===== src/rtl/fetch_sequencer_if.sv =====
// Fetch-stage bus: hazard/branch controls in, instruction-memory request and
// IF/ID register contents out.
interface fetch_sequencer_if;
  logic        stall;
  logic        branch_taken;
  logic [31:0] branch_target;
  logic        halt;
  logic        imem_ena;
  logic [31:0] imem_addr;
  logic [31:0] ifid_pc;
  logic [31:0] ifid_pc_plus_4;
  logic        ifid_valid;
  logic        flush;
  logic        misalign_err;
  logic [31:0] fetch_count;
  logic [1:0]  state;

  // master drives the control inputs (hazard unit / EX); slave is the sequencer
  modport master (
    output stall, branch_taken, branch_target, halt,
    input  imem_ena, imem_addr, ifid_pc, ifid_pc_plus_4, ifid_valid,
           flush, misalign_err, fetch_count, state
  );

  modport slave (
    input  stall, branch_taken, branch_target, halt,
    output imem_ena, imem_addr, ifid_pc, ifid_pc_plus_4, ifid_valid,
           flush, misalign_err, fetch_count, state
  );
endinterface


===== src/rtl/fetch_sequencer.sv =====
// Fetch-stage controller: owns the PC, drives the synchronous instruction
// memory and produces the IF/ID register contents, flush pulse and status.
module fetch_sequencer #(
  parameter logic [31:0] RESET_PC    = 32'h0000_0000,
  parameter int unsigned BOOT_CYCLES = 2
) (
  input  logic             clk,
  input  logic             reset,
  fetch_sequencer_if.slave bus
);

  typedef enum logic [1:0] {
    ST_BOOT   = 2'd0,
    ST_RUN    = 2'd1,
    ST_HALTED = 2'd2
  } state_e;

  // BOOT_CYCLES of 0 and 1 both leave BOOT on the first edge after release
  localparam logic [31:0] BOOT_LAST = (BOOT_CYCLES == 0) ? 32'd0 : 32'(BOOT_CYCLES - 1);

  state_e      r_state;
  logic [31:0] r_boot_cnt;
  logic [31:0] r_pc;
  logic [31:0] r_ifid_pc;
  logic [31:0] r_ifid_pc_plus_4;
  logic        r_ifid_valid;
  logic        r_flush;
  logic        r_misalign_err;
  logic [31:0] r_fetch_count;

  logic        w_fetch;
  logic [31:0] w_pc_plus_4;
  logic [31:0] w_target;
  logic        w_target_misaligned;

  // A taken branch overrides halt, so the wrong-path fetch still goes out
  assign w_fetch             = (r_state == ST_RUN) & ~bus.stall
                               & ~(bus.halt & ~bus.branch_taken);
  assign w_pc_plus_4         = r_pc + 32'd4;
  assign w_target            = {bus.branch_target[31:2], 2'b00};
  assign w_target_misaligned = |bus.branch_target[1:0];

  assign bus.imem_ena       = w_fetch;
  assign bus.imem_addr      = r_pc;
  assign bus.ifid_pc        = r_ifid_pc;
  assign bus.ifid_pc_plus_4 = r_ifid_pc_plus_4;
  assign bus.ifid_valid     = r_ifid_valid;
  assign bus.flush          = r_flush;
  assign bus.misalign_err   = r_misalign_err;
  assign bus.fetch_count    = r_fetch_count;
  assign bus.state          = r_state;

  // NOTE: every register here is updated with <= so all reads in this block
  // see the pre-edge values, matching the one-cycle pipeline semantics.
  always_ff @(posedge clk) begin
    if (!reset) begin
      r_state          <= ST_BOOT;
      r_boot_cnt       <= 32'd0;
      r_pc             <= RESET_PC;
      r_ifid_pc        <= 32'd0;
      r_ifid_pc_plus_4 <= 32'd4;
      r_ifid_valid     <= 1'b0;
      r_flush          <= 1'b0;
      r_misalign_err   <= 1'b0;
      r_fetch_count    <= 32'd0;
    end else begin
      r_flush <= 1'b0;
      if (w_fetch) r_fetch_count <= r_fetch_count + 32'd1;

      case (r_state)
        ST_BOOT: begin
          if (r_boot_cnt == BOOT_LAST) r_state <= ST_RUN;
          else                         r_boot_cnt <= r_boot_cnt + 32'd1;
        end

        ST_RUN: begin
          if (bus.branch_taken) begin
            // squash the wrong-path fetch even when stalled
            r_pc         <= w_target;
            r_ifid_valid <= 1'b0;
            r_flush      <= 1'b1;
            if (w_target_misaligned) r_misalign_err <= 1'b1;
          end else if (bus.halt) begin
            r_state      <= ST_HALTED;
            r_ifid_valid <= 1'b0;
          end else if (!bus.stall) begin
            r_pc             <= w_pc_plus_4;
            r_ifid_pc        <= r_pc;
            r_ifid_pc_plus_4 <= w_pc_plus_4;
            r_ifid_valid     <= 1'b1;
          end
        end

        ST_HALTED: begin
          if (!bus.stall) r_ifid_valid <= 1'b0;
        end

        default: r_state <= ST_BOOT;
      endcase
    end
  end

endmodule


===== src/flat_wrapper.sv =====
// flat-port wrapper written by rule: the top's interface ports become plain ports
module fetch_sequencer_flat 
#(
  parameter logic [31:0] RESET_PC    = 32'h0000_0000,
  parameter int unsigned BOOT_CYCLES = 2
)
  (clk, reset, bus_stall, bus_branch_taken, bus_branch_target, bus_halt, bus_imem_ena, bus_imem_addr, bus_ifid_pc, bus_ifid_pc_plus_4, bus_ifid_valid, bus_flush, bus_misalign_err, bus_fetch_count, bus_state);
  fetch_sequencer_if bus_i ();
  input  logic clk;
  input  logic reset;
  input wire logic [$bits(bus_i.stall)-1:0] bus_stall;
  input wire logic [$bits(bus_i.branch_taken)-1:0] bus_branch_taken;
  input wire logic [$bits(bus_i.branch_target)-1:0] bus_branch_target;
  input wire logic [$bits(bus_i.halt)-1:0] bus_halt;
  output wire logic [$bits(bus_i.imem_ena)-1:0] bus_imem_ena;
  output wire logic [$bits(bus_i.imem_addr)-1:0] bus_imem_addr;
  output wire logic [$bits(bus_i.ifid_pc)-1:0] bus_ifid_pc;
  output wire logic [$bits(bus_i.ifid_pc_plus_4)-1:0] bus_ifid_pc_plus_4;
  output wire logic [$bits(bus_i.ifid_valid)-1:0] bus_ifid_valid;
  output wire logic [$bits(bus_i.flush)-1:0] bus_flush;
  output wire logic [$bits(bus_i.misalign_err)-1:0] bus_misalign_err;
  output wire logic [$bits(bus_i.fetch_count)-1:0] bus_fetch_count;
  output wire logic [$bits(bus_i.state)-1:0] bus_state;
  assign bus_i.stall = bus_stall;
  assign bus_i.branch_taken = bus_branch_taken;
  assign bus_i.branch_target = bus_branch_target;
  assign bus_i.halt = bus_halt;
  assign bus_imem_ena = bus_i.imem_ena;
  assign bus_imem_addr = bus_i.imem_addr;
  assign bus_ifid_pc = bus_i.ifid_pc;
  assign bus_ifid_pc_plus_4 = bus_i.ifid_pc_plus_4;
  assign bus_ifid_valid = bus_i.ifid_valid;
  assign bus_flush = bus_i.flush;
  assign bus_misalign_err = bus_i.misalign_err;
  assign bus_fetch_count = bus_i.fetch_count;
  assign bus_state = bus_i.state;
  fetch_sequencer #(.RESET_PC(RESET_PC), .BOOT_CYCLES(BOOT_CYCLES)) u_core (.clk(clk), .reset(reset), .bus(bus_i));
endmodule

===== config.mk =====
export PLATFORM = asap7
export DESIGN_NAME = fetch_sequencer_flat
export DESIGN_NICKNAME = d
export VERILOG_FILES = /design/src/rtl/fetch_sequencer_if.sv /design/src/rtl/fetch_sequencer.sv /design/src/flat_wrapper.sv
export SDC_FILE = /design/constraint.sdc
export NUM_CORES = 1
export LEC_CHECK = 0
export ABC_AREA = 1
export BUFFER_PORTS_ARGS = -buffer_cell BUFx2_ASAP7_75t_R
export CELL_PAD_IN_SITES_DETAIL_PLACEMENT = 2
export CELL_PAD_IN_SITES_GLOBAL_PLACEMENT = 2
export CORE_UTILIZATION = 37
export CORNER = TC
export DETAILED_ROUTE_END_ITERATION = 8
export HOLD_SLACK_MARGIN = 15.0
export PLACE_DENSITY_LB_ADDON = 0.08
export SYNTH_ARGS = -nofsm -noshare
export SYNTH_HDL_FRONTEND = slang
export SYNTH_SLANG_ARGS = --single-unit

===== constraint.sdc =====
# times in ps, capacitances in fF
create_clock -name clk -period 280 [get_ports clk]
set_input_delay 28 -clock clk [delete_from_list [all_inputs] [get_ports clk]]
set_output_delay 28 -clock clk [all_outputs]
set_load 0.5 [all_outputs]

==> run metrics, run 1 <==
status complete, no violations; wl on M2 1.64 mm; CP Capture Type output pin; cell internal pwr ~1.5 mW; CP max FO 2; synth top area cells DFFHQNx1 (31%), OA21x2 (10%), NOR2x1 (10%), NAND2x1 (8.4%), AOI21x1 (7.0%); die height ~22 um; drt wl/cell approximately 2.3 um; Fmax 3.61 GHz; Post-Route WL between 4 and 5 mm; Maximum Capacitance Violations 0; simple-gate share of the synthesized area a little under a third; Comb pwr share a little over a third; Max VDD drop 5.03 mV; final setup violation count 0; Die Footprint 485 sq um; Final Slew Violations 0; fin crit period approximately 280 ps; Flop pwr share a little over a third; Startpoint Class flip-flop; Sw Share 33.0%; top cell type's share of synthesized area between 30% and 40%; Least-Margin Pin Slew ~140 ps; worst hold path type in -> reg; CTS buffer count 17; initial DRC count about 140; drt via density between 6 and 7; cell taking the most area after synthesis DFFHQNx1; clock transition at the registers of the reported paths between 15 and 20 ps; ANT cells 0; post-route clock skew slightly above 6 ps; H-tree level count 4; final net count ~1.7k; commonest non-fill, non-tap cells in the layout BUFx2 (280), INVx1 (176), NOR2x1 (172); unrepaired setup endpoints after global routing yes; row count between 70 and 80; CP Class reg -> out; Synth Instances between 1k and 1.5k; uppermost routed layer M5; first-pass GRT wire length around 6.4 mm; Final Power 2.24 mW; PortBufs 164; post-synthesis xor/xnor area fraction 3.04%; worst skew pair latency 88 ps; main combinational cell family by area after synthesis simple AND/OR/NAND/NOR gates; via count of the first global-routing pass around 12k; area delta synth->final 24.9%; Power per Cell Area ~12000 nW/um^2; DRT Pass-1 Iters 2; commonest non-fill, non-tap cell in the layout BUFx2; Clock Tree Buf Depth 2; Clock Sinks between 150 and 200; Congestion Overflow GR 0; global placement routability congestion around 0.55; Seq/Total Area, Yosys 31.2%; largest net degree at the start of global routing 59; post-synth cell types 32; worst rel slew slack a little under three fifths; fraction of registers with async set/reset 0%; Worst EP required approximately 250 ps; Overall Global Routing Usage between 10% and 20%; Psw 0.740 mW; TritonCTS clock tree built; final worst-path cycle share 99.1%; final core utilization around 47%; #FFs+latches synth roughly 160; Initial Util between 30% and 40%; WL M3 roughly 2.2 mm; Synth Cell Area 149 sq um; clk root buf BUFx4; Compound-Gate Fraction of Synth Area between 20% and 30%; Arr. time, crit path about 250 ps; residual DRC count 0; WL M4 between 200 and 250 um; Pleak 189 nW; share of layout cells above drive strength 1 ~43%; Syn. warnings 1; Hold Fails Final Rpt 0; core area 394 sq um; total number of vias between 10k and 15k; Avg Inst Size Synth around 0.12 sq um; Die W about 22 um; I/O pin total around 170; ys flop type DFFHQNx1; Clk pwr share between 20% and 30%; antenna-violating nets left 0; adder-cell share of the synthesized area 0%; hpwl dp a little over 3 mm
-- worst max-delay path: stages (launching register included) --
cell,delay [ps]
DFFHQNx1,61
INVx3,15
NOR2x2,13
OAI21x1,16
NOR2x2,19
BUFx6f,21
BUFx6f,15
-- cells in the mapped netlist (6+ instances only) --
cell type / count
INVx2: 6
AO21x1: 59
AND3x1: 33
AOI21x1: 89
OR2x2: 10
NAND2x1: 143
AND2x2: 54
OA21x2: 151
NAND2x2: 6
BUFx2: 40
NOR2x1: 173
NAND3x1: 19
NOR3x1: 21
OAI21x1: 54
NOR2x2: 6
BUFx3: 21
XOR2x2: 24
DFFHQNx1: 159
INVx1: 179
-- per-layer routing --
metal / GRT usage (%) / up-vias
M6: 0 / 0
M4: 2.73 / 114
M1: - / 4734
M5: 2.40 / 0
M3: 23.4 / 364
M7: 0 / -
M2: 21.6 / 6528
-- state kept, by name (all words and copies together) (netlist names) --
| register | flops |
|---|---|
| u_core.bus.ifid_valid | 1 |
| u_core.bus.misalign_err | 1 |
| u_core.r_boot_cnt | 32 |
| u_core.bus.imem_addr | 30 |
| u_core.bus.ifid_pc | 30 |
| u_core.bus.ifid_pc_plus_4 | 30 |
| u_core.bus.state | 2 |
| u_core.bus.fetch_count | 32 |
| u_core.bus.flush | 1 |
-- path summary, 6_finish.rpt --
check                                     from                             to  slack, ps  cells after the start
setup / recovery           u_core.bus.state[1]                   bus_imem_ena          3                      6
hold / removal                           reset  u_core.bus.ifid_pc_plus_4[17]         22                      4
setup reg to reg           u_core.bus.state[1]       u_core.bus.imem_addr[12]          7                      9
hold reg to reg   u_core.bus.ifid_pc_plus_4[3]   u_core.bus.ifid_pc_plus_4[3]         55                      1
-- power by group through the flow --
| stage | registers, mW | logic (mW) | clock network (mW) |
|---|---|---|---|
| after floorplan | 0.844 | 0.493 | 0 |
| after global placement | 0.840 | 0.654 | 0 |
| after CTS | 0.818 | 0.712 | 0.646 |
| after detailed placement | 0.842 | 0.658 | 0 |
| final | 0.816 | 0.791 | 0.638 |
| after global routing | 0.818 | 0.831 | 0.670 |
-- stage by stage --
step                      setup TNS [ps]  cell area [sq um]  worst slack [ps]  std cells  hold slack (ps)
final                                  0                186              2.63       1789             21.8
after global routing               -48.9                186             -15.5       1789             15.1
after CTS                          -6.00                183             -4.09       1768             16.0
after detailed placement               0                168              6.01       1615             55.0
after global placement                 0                168              10.5       1615             55.4
after floorplan                        0                149              16.0       1281             37.1
-- timing repair --
action,CTS,global route
cloned,0,4
resized for setup,5,24
pin swaps,1,15
endpoints found under the setup margin,1,66
setup buffers,6,18
hold endpoints to repair,76,0
hold buffers,116,0
-- final cells by class --
cell class              count  area [sq um]
clock buffers              25          4.84
clock inverters             6         0.685
fillers                  2808           208
inverters                 187          8.43
multi-input cells         861          88.3
flip-flops and latches    159          46.4
well taps                 146          4.26
tie cells                   6         0.262
repair buffers            398          32.3
repair inverters            1         0.117
-- kinds of logic (layout without fill, tap and decap cells) --
| family | after synthesis | count (layout) |
|---|---|---|
| flip-flops | 159 | 159 |
| AND/OR/NAND/NOR | 472 | 472 |
| other | 1 | 6 |
| XOR/XNOR | 28 | 28 |
| AO/OA/AOI/OAI | 361 | 361 |
| buffers and inverters | 255 | 617 |
Power figures use the tool's default switching activity.
==> run 2: changes to the inputs <==
==> constraint.sdc (replaced) <==
# times in ps, capacitances in fF
create_clock -name clk -period 280 [get_ports clk]
set_input_delay 28 -clock clk [delete_from_list [all_inputs] [get_ports clk]]
set_output_delay 28 -clock clk [all_outputs]
set_load 5 [all_outputs]
==> run 2 against run 1 <==
The run now ends with setup timing unresolved. Via count down 0.15%. Setup slack got worse by 4.0 ps. Utilization hardly changed. Worst hold slack lost 0.61 ps. Power grew 3.7%. Wire length increased by 0.12%. Cell area about the same. Critical path depth did not move. Sequential cell count did not move. First-iteration DRC count shrank 2.2%. Fmax shrank 1.4%. Largest cell class unchanged. Highest routed layer unchanged.
==> run metrics, run 2 (synthesis results as in run 1) <==
Congestion Overflow GR 0 (unchanged); residual DRC count 0 (unchanged); Post-Route WL 4.15 mm (+0.12%); initial DRC count 134 (-2.2%); Final Slew Violations 0 (unchanged); unrepaired setup endpoints after global routing yes; ANT cells 0 (unchanged); slowest CP cell DFFHQNx1; commonest non-fill, non-tap cells in the layout BUFx2 (279), INVx1 (176), NOR2x1 (172); Final Power 2.33 mW (+3.7%); Clock Tree Buf Depth 2 (unchanged); Worst Reg-to-Reg Cells 8 (-1); violated checks setup timing; status finished with violations; hold slack 21.2 ps (-0.611 ps); post-route clock skew 6.07 ps (+0.0353 ps); Startpoint Class flip-flop; first-pass GRT wire length 6.36 mm (unchanged); Fmax 3.55 GHz (-1.4%); Hold Startpoint reset; Initial Util 37.7% (unchanged); Hold Fails Final Rpt 0 (unchanged); final setup violation count 1 (+1); clk root buf BUFx4; final instance area 186 sq um (about the same); Worst EP required 252 ps (about the same); worst rel slew slack 55.6% (about the same); die height 22.0 um (unchanged); worst skew pair latency 88 ps (about the same); CTS buffer count 17 (unchanged); hold path depth 4 (unchanged); Overall Global Routing Usage 10.4% (unchanged); Maximum Capacitance Violations 0 (unchanged); Die W 22.0 um (unchanged); final net count 1669 (+0.060%); largest net degree at the start of global routing 59 (unchanged); reg-to-reg endpoint u_core.bus.ifid_pc_plus_4[5]; I/O pin total 171 (unchanged); Multi-input gate area 88.3 sq um (unchanged); Power per Cell Area 12500 nW/um^2 (+3.7%); commonest non-fill, non-tap cell in the layout BUFx2; drt via density 6.55 (-0.21%); Die Footprint 485 sq um (unchanged); worst flop-to-flop path startpoint u_core.bus.state[1]; H-tree level count 4 (unchanged); Pleak 189 nW (+0.14%); TritonCTS clock tree built; clock transition at the registers of the reported paths 17 ps (about the same); total number of vias 11.7k (-0.15%); setup slack after layout -1.37 ps (-4.01 ps); antenna-violating nets left 0 (unchanged); CP Class reg -> out; final worst-path cycle share 100% (+1.4 points); global placement routability congestion 0.553 (unchanged); hpwl dp 3.03 mm (unchanged); drt wl/cell 2.32 um (about the same); max incr delay on CP 61 ps (about the same); DRT Pass-1 Iters 2 (unchanged); share of layout cells above drive strength 1 42.8% (about the same); Max VDD drop 4.98 mV (-1.0%); core area 394 sq um (unchanged); row count 73 (unchanged); Layout Cells excl Fill 1790 (+0.056%); reg2reg setup slack 6 ps (about the same); Clock Sinks 159 (unchanged); CP Capture Type output pin; Arr. time, crit path 253 ps (+4 ps); CP max FO 2 (unchanged); Sequential Area 46.4 sq um (unchanged); hold-critical path endpoint u_core.bus.ifid_pc_plus_4[17]; area delta synth->final 25.0% (about the same); via count of the first global-routing pass 12.0k (unchanged); fin crit period 281 ps (+4.01 ps); # placed instances 1615 (unchanged); FILL cells 2805 (-0.11%); worst hold path type in -> reg; PortBufs 164 (unchanged); CP Cell Sequence INVx3, NOR2x2, OAI21x1, NOR2x2, BUFx6f, BUFx6f; setup tns final -1.37 ps (-1.37 ps); Placed Area 168 sq um (unchanged); Least-Margin Pin Slew 142 ps (+0.0703 ps)
==> run 2: how the worst max path moves through the flow <==
stage	start	end	slack, ps	cells past startpoint
finish	u_core.bus.state[1]	bus_imem_ena	-1	6
global route	u_core.bus.state[1]	bus_imem_ena	-19	6
CTS	u_core.bus.state[1]	bus_imem_ena	-8	6
detailed placement	u_core.r_boot_cnt[0]	u_core.r_boot_cnt[15]	6	9
global placement	u_core.r_boot_cnt[0]	u_core.r_boot_cnt[15]	11	9
floorplan	u_core.bus.state[1]	u_core.bus.imem_addr[10]	9	9
==> run 2: final cells by class <==
class	count	share of cell area, %
Timing Repair Buffer	399	17.5
Clock buffer	25	2.61
Inverter	187	4.54
Clock inverter	6	0.369
Multi-Input combinational cell	861	47.5
Sequential cell	159	25.0
Tap cell	146	2.29
Tie cell	6	0.141
Timing Repair inverter	1	0.0550
==> run 2: layer usage <==
| layer | wire, um | up-vias | track usage (%) |
|---|---|---|---|
| M7 | 0 | - | 0 |
| M6 | 0 | 0 | 0 |
| M5 | 100 | 0 | 2.40 |
| M4 | 207 | 112 | 2.73 |
| M3 | 2190 | 361 | 23.4 |
| M2 | 1640 | 6512 | 21.6 |
| M1 | - | 4737 | - |
==> run 2: stage by stage <==
step,utilization (%),setup slack [ps]
6_report,47.1,-1.37
2_1_floorplan,-,9.09
3_3_place_gp,42.7,10.5
5_1_grt,47.1,-19.2
3_5_place_dp,42.7,6.01
4_1_cts,46.4,-7.78
==> run 2: worst max-delay path: cells and delay by family (launching register included) <==
family	cells	cell delay [ps]
AO/OA/AOI/OAI	1	16
flip-flops	1	61
AND/OR/NAND/NOR	2	31
buffers and inverters	3	55
==> run 2: timing repair <==
| action | CTS | global route |
|---|---|---|
| resized for setup | 6 | 27 |
| setup buffers | 6 | 19 |
| hold buffers | 116 | 0 |
| endpoints found under the hold margin | 76 | 0 |
| setup endpoints to repair | 1 | 67 |
| pin swaps | 1 | 15 |
| cloned | 0 | 4 |
==> run 2: report_power, final <==
group | internal [mW] | total [mW] | leakage, nW | switching (mW)
Combinational | 0.375 | 0.875 | 146 | 0.500
Clock | 0.362 | 0.638 | 7.67 | 0.276
Sequential | 0.770 | 0.816 | 34.9 | 0.0453
Total | 1.51 | 2.33 | 189 | 0.821
